==> src/rtl/branch_resolver_if.sv <==
// Bundle of ID/EX branch inputs, predictor/fetch feedback and performance counters
// for branch_resolver.
interface branch_resolver_if #(
  parameter int XLEN  = 32,
  parameter int CNT_W = 16
);
  logic            stall;
  logic            id_valid;
  logic            id_is_branch;
  logic            id_predicted;
  logic            ex_valid;
  logic            ex_is_branch;
  logic            ex_taken;
  logic [XLEN-1:0] ex_pc;
  logic [XLEN-1:0] ex_target;
  logic            perf_clear;

  logic             wrong_prediction;
  logic             update_valid;
  logic             update_taken;
  logic             flush;
  logic             redirect_valid;
  logic [XLEN-1:0]  redirect_pc;
  logic [CNT_W-1:0] branch_count;
  logic [CNT_W-1:0] mispredict_count;

  modport master (
    output stall, id_valid, id_is_branch, id_predicted,
           ex_valid, ex_is_branch, ex_taken, ex_pc, ex_target, perf_clear,
    input  wrong_prediction, update_valid, update_taken, flush,
           redirect_valid, redirect_pc, branch_count, mispredict_count
  );

  modport slave (
    input  stall, id_valid, id_is_branch, id_predicted,
           ex_valid, ex_is_branch, ex_taken, ex_pc, ex_target, perf_clear,
    output wrong_prediction, update_valid, update_taken, flush,
           redirect_valid, redirect_pc, branch_count, mispredict_count
  );
endinterface

==> src/rtl/branch_resolver.sv <==
// EX-stage branch resolver: trains the 2-bit predictor, flushes and redirects on mispredict.
// Define BRANCH_RESOLVER_PERF_EN to enable the saturating branch/mispredict counters.
//
// state  | meaning
// S_IDLE | resolving branches arriving in EX
// S_FLUSH| flush asserted, down-counter running, EX branches ignored
module branch_resolver #(
  parameter int XLEN         = 32,
  parameter int FLUSH_CYCLES = 2,
  parameter int CNT_W        = 16
) (
  input  logic               clk,
  input  logic               reset,
  branch_resolver_if.slave   br
);

  typedef enum logic {
    S_IDLE  = 1'b0,
    S_FLUSH = 1'b1
  } state_t;

  localparam logic [3:0] FLUSH_LOAD = 4'(FLUSH_CYCLES);

  state_t          r_state;
  state_t          w_state_next;
  logic [3:0]      r_flush_cnt;
  logic [3:0]      w_flush_cnt_next;

  logic            r_pv;
  logic            r_pt;

  logic            r_wrong_prediction;
  logic            r_update_valid;
  logic            r_update_taken;
  logic            r_redirect_valid;
  logic [XLEN-1:0] r_redirect_pc;

  logic            w_resolve;
  logic            w_predicted;
  logic            w_mispredict;
  logic            w_flush_next;
  logic [XLEN-1:0] w_fallthrough;
  logic [XLEN-1:0] w_redirect_target;

  // An unmarked branch (no valid capture) is treated as predicted not-taken.
  assign w_resolve         = ~br.stall & br.ex_valid & br.ex_is_branch & (r_state == S_IDLE);
  assign w_predicted       = r_pv & r_pt;
  assign w_mispredict      = w_resolve & (br.ex_taken ^ w_predicted);
  assign w_flush_next      = (w_state_next == S_FLUSH);
  assign w_fallthrough     = br.ex_pc + XLEN'(4);
  assign w_redirect_target = br.ex_taken ? br.ex_target : w_fallthrough;

  always_ff @(posedge clk or posedge reset) begin
    if (reset) begin
      r_state     <= S_IDLE;
      r_flush_cnt <= '0;
    end else begin
      r_state     <= w_state_next;
      r_flush_cnt <= w_flush_cnt_next;
    end
  end

  // The flush timer runs regardless of stall so the kill window is fixed length.
  always_comb begin
    w_state_next     = r_state;
    w_flush_cnt_next = r_flush_cnt;
    case (r_state)
      S_IDLE: begin
        if (w_mispredict) begin
          w_state_next     = S_FLUSH;
          w_flush_cnt_next = FLUSH_LOAD;
        end
      end
      S_FLUSH: begin
        if (r_flush_cnt <= 4'd1) begin
          w_state_next     = S_IDLE;
          w_flush_cnt_next = '0;
        end else begin
          w_flush_cnt_next = r_flush_cnt - 4'd1;
        end
      end
      default: begin
        w_state_next     = S_IDLE;
        w_flush_cnt_next = '0;
      end
    endcase
  end

  // Wrong-path branches entering ID while the flush is live are never marked valid.
  always_ff @(posedge clk or posedge reset) begin
    if (reset) begin
      r_pv <= 1'b0;
      r_pt <= 1'b0;
    end else if (!br.stall) begin
      r_pv <= br.id_valid & br.id_is_branch & ~w_flush_next;
      r_pt <= br.id_predicted;
    end
  end

  always_ff @(posedge clk or posedge reset) begin
    if (reset) begin
      r_update_valid     <= 1'b0;
      r_update_taken     <= 1'b0;
      r_wrong_prediction <= 1'b0;
      r_redirect_valid   <= 1'b0;
      r_redirect_pc      <= '0;
    end else begin
      r_update_valid     <= w_resolve;
      r_update_taken     <= w_resolve & br.ex_taken;
      r_wrong_prediction <= w_mispredict;
      r_redirect_valid   <= w_mispredict;
      if (w_mispredict) begin
        r_redirect_pc <= w_redirect_target;
      end
    end
  end

  assign br.update_valid     = r_update_valid;
  assign br.update_taken     = r_update_taken;
  assign br.wrong_prediction = r_wrong_prediction;
  assign br.redirect_valid   = r_redirect_valid;
  assign br.redirect_pc      = r_redirect_pc;
  assign br.flush            = (r_state == S_FLUSH);

`ifdef BRANCH_RESOLVER_PERF_EN
  logic [CNT_W-1:0] r_branch_count;
  logic [CNT_W-1:0] r_mispredict_count;

  // Clear has priority over a same-cycle resolve; counters stick at all-ones.
  always_ff @(posedge clk or posedge reset) begin
    if (reset) begin
      r_branch_count     <= '0;
      r_mispredict_count <= '0;
    end else if (br.perf_clear) begin
      r_branch_count     <= '0;
      r_mispredict_count <= '0;
    end else if (w_resolve) begin
      if (r_branch_count != '1) begin
        r_branch_count <= r_branch_count + CNT_W'(1);
      end
      if (w_mispredict && (r_mispredict_count != '1)) begin
        r_mispredict_count <= r_mispredict_count + CNT_W'(1);
      end
    end
  end

  assign br.branch_count     = r_branch_count;
  assign br.mispredict_count = r_mispredict_count;
`else
  logic w_unused_perf;

  assign w_unused_perf       = br.perf_clear;
  assign br.branch_count     = '0;
  assign br.mispredict_count = '0;
`endif

endmodule

==> src/flat_wrapper.sv <==
// flat-port wrapper written by rule: the top's interface ports become plain ports
module branch_resolver_flat 
#(
  parameter int XLEN         = 32,
  parameter int FLUSH_CYCLES = 2,
  parameter int CNT_W        = 16
)
  (clk, reset, br_stall, br_id_valid, br_id_is_branch, br_id_predicted, br_ex_valid, br_ex_is_branch, br_ex_taken, br_ex_pc, br_ex_target, br_perf_clear, br_wrong_prediction, br_update_valid, br_update_taken, br_flush, br_redirect_valid, br_redirect_pc, br_branch_count, br_mispredict_count);
  branch_resolver_if #(.XLEN(XLEN), .CNT_W(CNT_W)) br_i ();
  input  logic clk;
  input  logic reset;
  input wire logic [$bits(br_i.stall)-1:0] br_stall;
  input wire logic [$bits(br_i.id_valid)-1:0] br_id_valid;
  input wire logic [$bits(br_i.id_is_branch)-1:0] br_id_is_branch;
  input wire logic [$bits(br_i.id_predicted)-1:0] br_id_predicted;
  input wire logic [$bits(br_i.ex_valid)-1:0] br_ex_valid;
  input wire logic [$bits(br_i.ex_is_branch)-1:0] br_ex_is_branch;
  input wire logic [$bits(br_i.ex_taken)-1:0] br_ex_taken;
  input wire logic [$bits(br_i.ex_pc)-1:0] br_ex_pc;
  input wire logic [$bits(br_i.ex_target)-1:0] br_ex_target;
  input wire logic [$bits(br_i.perf_clear)-1:0] br_perf_clear;
  output wire logic [$bits(br_i.wrong_prediction)-1:0] br_wrong_prediction;
  output wire logic [$bits(br_i.update_valid)-1:0] br_update_valid;
  output wire logic [$bits(br_i.update_taken)-1:0] br_update_taken;
  output wire logic [$bits(br_i.flush)-1:0] br_flush;
  output wire logic [$bits(br_i.redirect_valid)-1:0] br_redirect_valid;
  output wire logic [$bits(br_i.redirect_pc)-1:0] br_redirect_pc;
  output wire logic [$bits(br_i.branch_count)-1:0] br_branch_count;
  output wire logic [$bits(br_i.mispredict_count)-1:0] br_mispredict_count;
  assign br_i.stall = br_stall;
  assign br_i.id_valid = br_id_valid;
  assign br_i.id_is_branch = br_id_is_branch;
  assign br_i.id_predicted = br_id_predicted;
  assign br_i.ex_valid = br_ex_valid;
  assign br_i.ex_is_branch = br_ex_is_branch;
  assign br_i.ex_taken = br_ex_taken;
  assign br_i.ex_pc = br_ex_pc;
  assign br_i.ex_target = br_ex_target;
  assign br_i.perf_clear = br_perf_clear;
  assign br_wrong_prediction = br_i.wrong_prediction;
  assign br_update_valid = br_i.update_valid;
  assign br_update_taken = br_i.update_taken;
  assign br_flush = br_i.flush;
  assign br_redirect_valid = br_i.redirect_valid;
  assign br_redirect_pc = br_i.redirect_pc;
  assign br_branch_count = br_i.branch_count;
  assign br_mispredict_count = br_i.mispredict_count;
  branch_resolver #(.XLEN(XLEN), .FLUSH_CYCLES(FLUSH_CYCLES), .CNT_W(CNT_W)) u_core (.clk(clk), .reset(reset), .br(br_i));
endmodule
==> config.mk <==
export PLATFORM = ihp-sg13g2
export DESIGN_NAME = branch_resolver_flat
export DESIGN_NICKNAME = d
export VERILOG_FILES = /design/src/rtl/branch_resolver_if.sv /design/src/rtl/branch_resolver.sv /design/src/flat_wrapper.sv
export SDC_FILE = /design/constraint.sdc
export NUM_CORES = 1
export LEC_CHECK = 0
export BUFFER_PORTS_ARGS = -buffer_cell sg13g2_buf_2
export CAP_MARGIN = 10
export CORE_MARGIN = 20
export CORE_UTILIZATION = 53
export DETAILED_ROUTE_END_ITERATION = 10
export PLACE_DENSITY = 0.87
export SYNTH_ARGS = -nofsm -noshare
export SYNTH_HDL_FRONTEND = slang
export SYNTH_SLANG_ARGS = --single-unit
==> constraint.sdc <==
create_clock -name clk -period 1.65 [get_ports clk]
set_input_delay 0.0825 -clock clk [delete_from_list [all_inputs] [get_ports clk]]
set_output_delay 0.0825 -clock clk [all_outputs]
set_load 0.005 [all_outputs]
# Yosys cells after proc, flatten, opt, wreduce, memory -nomap -nowiden
# Cells that the tools add are included.
# Widths: inputs -> output; s select.
[word_totals]
register_bits = 42
inputBits = 74
out_inout_bits = 69
elab_cells = 31
[classes]
add_sub_neg = 2
n_lt_le_gt_ge = 1
n_eq_ne = 1
muxes = 7
n_bitwise = 12
[ops]
columns = ["op", "n"]
rows = [
  ["$add 32x3->32 const B", 1],
  ["$mux 32", 1],
  ["$and 1x1->1", 8],
  ["$mux 4", 2],
  ["$pmux 4 s2", 1],
  ["$le 4x1->1 const B", 1],
  ["$sub 4x1->4 const B", 1],
  ["$not 1->1", 3],
  ["$mux 1", 2],
  ["$ne 2x1->1 const B", 1],
  ["$pmux 1 s2", 1],
  ["$xor 1x1->1", 1],
]

# Longest topological paths before layout
# Gate-level depths: netlist of run 1.
[logic_depth]
word_depth = 9
depth_mapped = 8
ltp_nobuf = 6

# Worst setup path before layout of run 1
# OpenSTA, ideal clock, no wires.
[synth_timing]
kind = "register to register"
startpoint = "register u_core.r_pt"
endpoint = "register u_core.r_redirect_pc[10], in the netlist u_core.br.redirect_pc[10]"
setup_ns = 0.122
arrival_time_ns = 0.988
required_ns = 1.528
slack_ns = 0.540
path_stages_with_launch = 8
path_buffers = 3
period_less_slack_ns = 1.110
path_cell_list = "dfrbpq_1 and2_1 buf_2 nand2b_1 a21oi_1 buf_2 buf_2 mux2_1"
[synth_between]
elab_chain_cells = 3
[synth_lines]
columns = ["item", "line", "rtl"]
rows = [
  ["start, declared", "branch_resolver.sv:30", "logic r_pt;"],
  ["start signal, assigned", "branch_resolver.sv:96", "r_pt <= br.id_predicted;"],
  ["$and 1x1->1", "branch_resolver.sv:47", "assign w_predicted = r_pv & r_pt;"],
  ["$xor 1x1->1", "branch_resolver.sv:48", "assign w_mispredict = w_resolve & (br.ex_taken ^ w_predicted);"],
  ["$and 1x1->1", "branch_resolver.sv:48", ""],
  ["end signal, assigned", "branch_resolver.sv:113", "r_redirect_pc <= w_redirect_target;"],
  ["end, declared", "branch_resolver.sv:36", "logic [XLEN-1:0] r_redirect_pc;"],
]
# No other way between the ends.
# A chain may end at the register's enable or synchronous reset.

# Worst setup path in the final report of run 1
[layout_timing]
startpoint = "register u_core.r_state, in the netlist u_core.br.flush"
endpoint = "register u_core.r_redirect_pc[2], in the netlist u_core.br.redirect_pc[2]"
[layout_between]
elab_chain_cells = 3
[layout_lines]
columns = ["item", "line", "rtl"]
rows = [
  ["start, declared", "branch_resolver.sv:24", "state_t r_state;"],
  ["start signal, assigned", "branch_resolver.sv:58", "r_state <= w_state_next;"],
  ["$not 1->1", "branch_resolver.sv:46", "assign w_resolve = ~br.stall & br.ex_valid & br.ex_is_branch & (r_state == S_IDLE);"],
  ["$and 1x1->1", "branch_resolver.sv:46", ""],
  ["$and 1x1->1", "branch_resolver.sv:48", ""],
]
# No other way between the ends.

==> flow_summary.yaml, run 1 <==
outcome:
  run_status: "complete, no violations"
logic_synthesis:
  synth-main-ff-cell: "dfrbpq_1"
  ys_types: 27
  synth.largest_area_cell: "dfrbpq_1"
  synth_common_cells: "47 x o21ai_1, 42 x buf_1, 42 x dfrbpq_1, 39 x nand2_1, 23 x inv_1"
  synth_top_area_share_pct: 41.5
  synth.most_common_cell: "o21ai_1"
  netlist_instances: 345
  ys_seq_elements: 42
  yosysSeqAreaShare_pct: 41.5
  yosys_warnings: 1
  netlist_area_mm2: 0.00495
  synth.area.top_cells: "dfrbpq_1 42%, o21ai_1 8.6%, mux2_1 6.6%"
  syn-mean-instance-area_um2: 14.4
layout:
  drive_gt1_share_pct: 25.9
  final_area_mm2: 0.00618
  instances_no_fill: 479
  area_growth_pct: 24.8
  fillers: 449
  nets: 549
  n_antenna_cell: 0
timing:
  setup_viol: 0
  tns_ps: 0
  period_needed_ps: 1320
  rsz0062_at_grt: "no"
  fin_skew_ps: 8.22
  slew_headroom_pct: 85.2
  fanout_violations: 0
  fmax_ghz: 0.760
  drv_slew: 0
  worst_pin_slew_ps: 371
  hold_violations: 0
  min_period_over_period_pct: 79.7
route:
  first_pass_iters: 4
  routed_via_density: 5.66
  via_count: 2713
  drcViolationCount: 0
  drt_iter0_drc: 186
  wl_per_cell_um: 26.1
  routed_wl_mm: 12.5
  ant_nets: 0
die:
  rows: 24
  start_util_pct: 56.6
  die_h_um: 137
  taps: 0
  dieArea_mm2: 0.0187
  die_w_um: 137
  ioPinCount: 143
  core-area_mm2: 0.00875
clock_tree:
  cts_resized: 0
  cts.hold.buffers_added: 0
  root_buffer: "buf_4"
  cts.htree.levels: 3
  cts_sinks: 42
  cts_setup_buffers: 0
  path_clk_slew_ps: 50
  cts_buffer_depth: 2
  cts_tree: "built"
  cts_made_buffers: 9
  clk_latency_ps: 230
worst_setup_path:
  path_class: "reg -> reg"
  reg2reg_slack_ps: 330
  rr_endpoint: "u_core.br.redirect_pc[2]$_DFFE_PP0P_"
  cp_cell_sequence: "nor2_1 -> nand3_1 -> a21oi_1 -> buf_1 -> buf_1 -> nor2_1 -> a21oi_1"
  critPathMaxStageDelay_ps: 240
  worst_ep_arrival_time_ps: 1420
  cp_data_required_time_ps: 1760
  r2r_start: "u_core.br.flush$_DFF_PP0_"
  cp-end-kind: "flip-flop"
  ff2ff_path_depth: 7
  start_kind: "flip-flop"
  cpMaxStageDelayCell: "a21oi_1"
  cp_max_fo: 8
place:
  port_buffers: 109
  placed_area_mm2: 0.00602
  hpwlAfterDp_mm: 10.4
  dpl.cell_count: 464
  gp_congestion: 0.583
hold_path:
  hold_path_class: "in -> reg"
  whs_path_depth: 3
  hold_start: "br_id_valid"
  hold_end: "u_core.r_pv$_DFFE_PP0N_"
run:
  cap_violations: 0
global_routing:
  grt_pass1_wl_mm: 18.1
  antenna_found_initial: 0
  grt_pass1_vias: 2714
  grt_max_degree: 9
  grtUsageTotal_pct: 8.96
  grt.overflow.total: 0
power:
  power.density_mw_per_mm2: 466
  p_total_uw: 2880
  p_leak_uw: 0.191
  ir_worst_vdd_uv: 4310
==> cell families after synthesis <==
group	Yosys count	synth area share, %
xor+xnor	27	7.91
flops	42	41.5
compound gates	72	13.8
mux	18	6.59
buf+inv	72	10.1
simple gates	113	20.0
other cells	1	0.147
==> through the flow <==
stage          setup WS [ps]  hold WS, ps  util [%]
2_1_floorplan            540          182         -
3_3_place_gp             344          269      68.7
3_5_place_dp             335          280      68.7
4_1_cts                  332         38.8      70.6
5_1_grt                  220         22.1      70.6
6_report                 335         44.7      70.6
==> area by class of cell <==
class / count / area [um^2] / area share, %
Clock buffer: 9 / 131 / 2.11
Timing Repair Buffer: 137 / 1210 / 19.6
Inverter: 23 / 125 / 2.03
Sequential cell: 42 / 2060 / 33.3
Tie cell: 32 / 232 / 3.76
Clock inverter: 6 / 32.7 / 0.528
Multi-Input combinational cell: 230 / 2390 / 38.7
==> how the worst max path moves through the flow <==
| stage | end | slack, ps | cells past startpoint | startpoint |
|---|---|---|---|---|
| 6_report | u_core.br.redirect_pc[2]$_DFFE_PP0P_ | 330 | 7 | u_core.br.flush$_DFF_PP0_ |
| 5_1_grt | u_core.br.redirect_pc[1]$_DFFE_PP0P_ | 220 | 7 | u_core.br.flush$_DFF_PP0_ |
| 4_1_cts | u_core.br.redirect_pc[2]$_DFFE_PP0P_ | 330 | 7 | u_core.br.flush$_DFF_PP0_ |
| 3_5_place_dp | u_core.br.redirect_pc[31]$_DFFE_PP0P_ | 330 | 6 | br_ex_pc[5] |
| 3_3_place_gp | u_core.br.redirect_pc[31]$_DFFE_PP0P_ | 340 | 6 | br_ex_pc[5] |
| 2_1_floorplan | u_core.br.redirect_pc[10]$_DFFE_PP0P_ | 540 | 7 | u_core.r_pt$_DFFE_PP0N_ |
==> critical path, delay by kind of cell (launching register included) <==
kind                   cells  cell delay [ps]
and+or+nand+nor            3              330
DFF                        1              210
AOI/OAI and AO/OA          2              300
buffers and inverters      2              350
==> report_power, final <==
| part | switching, uW | internal [uW] | total (uW) |
|---|---|---|---|
| registers | 110 | 1710 | 1820 |
| logic | 278 | 319 | 597 |
| clock network | 245 | 211 | 457 |
| total | 633 | 2250 | 2880 |
==> flip-flops by register name, summed over array words and instances (netlist names) <==
name / flops
u_core.br.flush: 1
u_core.br.redirect_pc: 32
u_core.br.update_taken: 1
u_core.br.update_valid: 1
u_core.br.wrong_prediction: 1
u_core.r_flush_cnt: 4
u_core.r_pt: 1
u_core.r_pv: 1
==> cells in the final DEF (no fill, tap or decap), types with 10 or more instances in the layout <==
cell / count
o21ai_1: 47
nand3_1: 18
buf_1: 25
a21oi_1: 10
buf_2: 111
inv_1: 29
tielo: 32
a22oi_1: 14
dfrbpq_1: 42
nor2_1: 14
xor2_1: 20
nand2_1: 39
mux2_1: 18
==> layer usage <==
layer   vias to the layer above  global-route usage [%]  wire length, um
Metal5                        -                       0                0
Metal4                        0                       0              294
Metal3                       78                    13.5             5270
Metal2                     1230                    23.5             6920
Metal1                     1405                       -                -
Note: power is estimated with default switching activity, not from simulation.
==> run 2, diff against run 1 <==
- CORE_UTILIZATION: 53 -> 49
- PLACE_DENSITY: 0.87 -> 0.81
- clock period: 1.65 -> 1.35 ns (I/O delays scaled with it)
==> flow_summary.yaml, run 2 (synthesis results as in run 1) <==
route:
  wl_per_cell_um: 26.6
  drt_iter0_drc: 144
  drcViolationCount: 0
  first_pass_iters: 4
  routed_wl_mm: 12.9
  wl_metal4_um: 434
  ant_nets: 0
  via_count: 2727
  metal3WireLength_mm: 5.37
  routed_via_density: 5.61
  routedLengthmetal2_mm: 7.11
clock_tree:
  cts_tree: "built"
  cts_setup_buffers: 0
  cts_sinks: 42
  clk_latency_ps: 230
  cts.htree.levels: 3
  cts_resized: 0
  path_clk_slew_ps: 40
  root_buffer: "buf_4"
  cts_buffer_depth: 2
  cts_made_buffers: 9
  cts.hold.buffers_added: 0
power:
  p_leak_uw: 0.230
  ir_worst_vdd_uv: 13800
  p_total_uw: 3530
  power.density_mw_per_mm2: 566
hold_path:
  hold_end: "u_core.r_pt$_DFFE_PP0N_"
  hold_path_class: "in -> reg"
  whs_path_depth: 2
  hold_start: "br_id_predicted"
worst_setup_path:
  ff2ff_path_depth: 8
  reg2reg_slack_ps: 140
  cp_data_required_time_ps: 1460
  r2r_start: "u_core.br.flush$_DFF_PP0_"
  rr_endpoint: "u_core.br.redirect_pc[0]$_DFFE_PP0P_"
  worst_ep_arrival_time_ps: 1310
  start_kind: "flip-flop"
  cp-end-kind: "flip-flop"
  cp_max_fo: 7
  path_class: "reg -> reg"
layout:
  final_cell_mix: "114 x buf_2, 47 x o21ai_1, 42 x dfrbpq_1"
  nets: 556
  area_growth_pct: 25.9
  largest_reg_flops: 32
  instances_no_fill: 486
  final_common_cell: "buf_2"
  n_antenna_cell: 0
  drive_gt1_share_pct: 26.1
global_routing:
  antenna_found_initial: 0
  grt_pass1_wl_mm: 19.0
  grt.overflow.total: 0
  grtUsageTotal_pct: 8.81
  grt_pass1_vias: 2762
  grt_max_degree: 9
place:
  gp_congestion: 0.574
  hpwlAfterDp_mm: 11.0
  dpl.cell_count: 471
  port_buffers: 109
die:
  taps: 0
  die_h_um: 141
  die_w_um: 141
  start_util_pct: 52.2
  dieArea_mm2: 0.0198
  ioPinCount: 143
  core-area_mm2: 0.00948
  rows: 25
timing:
  worst_pin_slew_ps: 363
  slew_headroom_pct: 85.5
  hold_violations: 0
  fanout_violations: 0
  tns_ps: 0
  fin_skew_ps: 4.19
  rsz0062_at_grt: "no"
  period_needed_ps: 1210
  setup_viol: 0
  fmax_ghz: 0.829
  min_period_over_period_pct: 89.3
  drv_slew: 0
outcome:
  run_status: "complete, no violations"
run:
  cap_violations: 0
==> run 2: metrics by stage <==
step / cell area (um^2) / util, % / worst slack [ps] / hold WS (ps)
6_report: 6240 / 65.8 / 144 / 33.4
5_1_grt: 6240 / 65.8 / 52.3 / 14.7
4_1_cts: 6240 / 65.8 / 152 / 26.6
3_5_place_dp: 6070 / 64.1 / 16.1 / 272
3_3_place_gp: 6070 / 64.1 / 77.5 / 263
2_1_floorplan: 5180 / - / 240 / 167
==> run 2: worst max-delay path by stage <==
stage,startpoint,end,slack (ps),cells after the start
after floorplan,u_core.r_pt$_DFFE_PP0N_,u_core.br.redirect_pc[10]$_DFFE_PP0P_,240,7
after global placement,br_ex_pc[2],u_core.br.redirect_pc[22]$_DFFE_PP0P_,80,7
after detailed placement,br_ex_pc[2],u_core.br.redirect_pc[11]$_DFFE_PP0P_,20,7
after CTS,u_core.br.flush$_DFF_PP0_,u_core.br.redirect_pc[0]$_DFFE_PP0P_,150,8
after global routing,u_core.br.flush$_DFF_PP0_,u_core.br.redirect_pc[20]$_DFFE_PP0P_,50,7
final,u_core.br.flush$_DFF_PP0_,u_core.br.redirect_pc[0]$_DFFE_PP0P_,140,8
==> run 2: critical path, cell delays in order, from the launching register on <==
cell,delay [ps]
dfrbpq_1,180
nor2_1,80
nand3_1,190
a21oi_1,150
buf_8,120
buf_2,110
buf_1,120
nor2_1,60
a21oi_1,70
==> run 2: layout make-up <==
cell class | instances | area [um^2]
Multi-Input combinational cell | 230 | 2390
Fill cell | 521 | 3240
Inverter | 23 | 125
Sequential cell | 42 | 2060
Clock inverter | 6 | 32.7
Clock buffer | 9 | 131
Tie cell | 32 | 232
Timing Repair Buffer | 144 | 1270
==> run 2: where the power goes <==
part / total, uW / internal [uW] / switching (uW)
Sequential: 2230 / 2100 / 137
Clock: 559 / 258 / 300
Combinational: 736 / 393 / 343
Total: 3530 / 2750 / 780
==> run 2: metal layers <==
metal | global-route usage (%) | share of wire (%)
Metal2 | 23.3 | 55
Metal3 | 13.1 | 42
Metal4 | 0.215 | 3.4
Metal5 | 0 | 0.077
==> run 3, diff against run 2 <==
- PLACE_DENSITY: 0.81 -> 0.84
==> flow_summary.yaml, run 3 (synthesis results as in run 1) <==
layout:
  drive_gt1_share_pct: 26.1
  final_area_mm2: 0.00626
  finish.utilization_pct: 66.0
  final_common_cell: "buf_2"
  n_antenna_cell: 0
  instances_no_fill: 486
  area_growth_pct: 26.4
  largest_reg_flops: 32
  nets: 556
  final_cell_mix: "111 x buf_2, 47 x o21ai_1, 42 x dfrbpq_1"
die:
  die_h_um: 141
  taps: 0
  rows: 25
  core-area_mm2: 0.00948
  dieArea_mm2: 0.0198
  ioPinCount: 143
  start_util_pct: 52.2
  die_w_um: 141
place:
  placed_area_mm2: 0.00608
  dpl.cell_count: 470
  gp_congestion: 0.586
  hpwlAfterDp_mm: 10.8
  port_buffers: 109
timing:
  whs_ps: 40.2
  fanout_violations: 0
  setup_viol: 0
  drv_slew: 0
  worst_pin_slew_ps: 384
  period_needed_ps: 1270
  slew_headroom_pct: 84.7
  hold_violations: 0
  fin_skew_ps: 5.45
  rsz0062_at_grt: "no"
  tns_ps: 0
  min_period_over_period_pct: 94.0
  fmax_ghz: 0.788
global_routing:
  grtUsageTotal_pct: 8.80
  antenna_found_initial: 0
  grt_max_degree: 9
  grt_pass1_vias: 2761
  grt.overflow.total: 0
  grt_pass1_wl_mm: 19.0
clock_tree:
  cts.htree.levels: 3
  cts_made_buffers: 9
  cts_sinks: 42
  cts_setup_buffers: 0
  root_buffer: "buf_4"
  path_clk_slew_ps: 50
  cts_buffer_depth: 2
  clk_latency_ps: 230
  cts_tree: "built"
route:
  routed_wl_mm: 12.6
  ant_nets: 0
  routed_via_density: 5.55
  first_pass_iters: 4
  drt_iter0_drc: 199
  drcViolationCount: 0
  wl_per_cell_um: 25.9
  via_count: 2696
run:
  cap_violations: 0
outcome:
  run_status: "complete, no violations"
worst_setup_path:
  crit_family: "buffers and inverters"
  cp.buffers_inverters: 5
  cpMaxStageDelayCell: "dlygate4sd3_1"
  cp_max_fo: 8
  critPathMaxStageDelay_ps: 350
  start_kind: "primary input"
  cp-end-kind: "flip-flop"
  cp_data_required_time_ps: 1450
  cp_common_cell: "buf_1"
  worst_ep_arrival_time_ps: 1370
  path_class: "in -> reg"
  cp_cell_sequence: "dlygate4sd3_1 -> buf_2 -> buf_1 -> buf_1 -> buf_1 -> nand2_1 -> mux2_1 -> o21ai_1"
power:
  power.density_mw_per_mm2: 560
  ir_worst_vdd_uv: 5900
  p_leak_uw: 0.236
hold_path:
  hold_path_class: "in -> reg"
==> run 3: cell count changes in the layout (fill, tap and decap cells not counted) <==
cell           previous run  this run
buf_2                   114       111
buf_1                    29        28
buf_4                     9        12
dlygate4sd3_1             0         1
==> run 3: report_power, final <==
group / switching (uW) / internal (uW)
clock network: 288 / 258
registers: 133 / 2100
logic: 335 / 397
==> run 3: worst paths after layout <==
path	from	slack (ps)	depth (start not counted)	end
hold reg to reg	u_core.br.redirect_pc[15]$_DFFE_PP0P_	290	2	u_core.br.redirect_pc[15]$_DFFE_PP0P_
setup / recovery	br_ex_taken	80	8	u_core.br.redirect_pc[24]$_DFFE_PP0P_
max in group asynchronous	reset	800	4	u_core.br.redirect_pc[20]$_DFFE_PP0P_
setup reg to reg	u_core.br.flush$_DFF_PP0_	130	7	u_core.br.redirect_pc[23]$_DFFE_PP0P_
hold / removal	br_id_predicted	40	2	u_core.r_pt$_DFFE_PP0N_
min in group asynchronous	reset	230	2	u_core.br.redirect_pc[2]$_DFFE_PP0P_
==> run 3: cell type report <==
class | count | area, um^2
Timing Repair Buffer | 144 | 1290
Inverter | 23 | 125
Tie cell | 32 | 232
Clock inverter | 6 | 32.7
Multi-Input combinational cell | 230 | 2390
Fill cell | 496 | 3220
Sequential cell | 42 | 2060
Clock buffer | 9 | 131
==> run 3: routing by layer <==
| layer | wire, um | vias to the layer above | global-route usage, % |
|---|---|---|---|
| Metal1 | - | 1418 | - |
| Metal2 | 6810 | 1198 | 23.5 |
| Metal3 | 5250 | 80 | 12.9 |
| Metal4 | 546 | 0 | 0.167 |
| Metal5 | 0 | - | 0 |
==> run 3: what timing repair did <==
| item | 4_1_cts | 5_1_grt |
|---|---|---|
| endpoints found under the setup margin | 0 | 1 |
| hold endpoints to repair | 0 | 1 |
| hold buffers | 0 | 1 |
| gates resized for setup | 0 | 0 |
==> run 3: stage by stage <==
| stage | worst slack (ps) | power (uW) |
|---|---|---|
| 2_1_floorplan | 240 | 2570 |
| 3_5_place_dp | 21.1 | 2980 |
| 5_1_grt | 0.921 | 3680 |
| 3_3_place_gp | 144 | 2950 |
| 4_1_cts | 129 | 3530 |
| 6_report | 80.9 | 3510 |
==> run 3: worst reg2reg max path, delay by kind of cell (launching register included) <==
kind                   cells  stage delay (ps)
AND/OR/NAND/NOR            2              260
AO/OA/AOI/OAI              3              380
flip-flops                 1              180
buffers and inverters      2              270
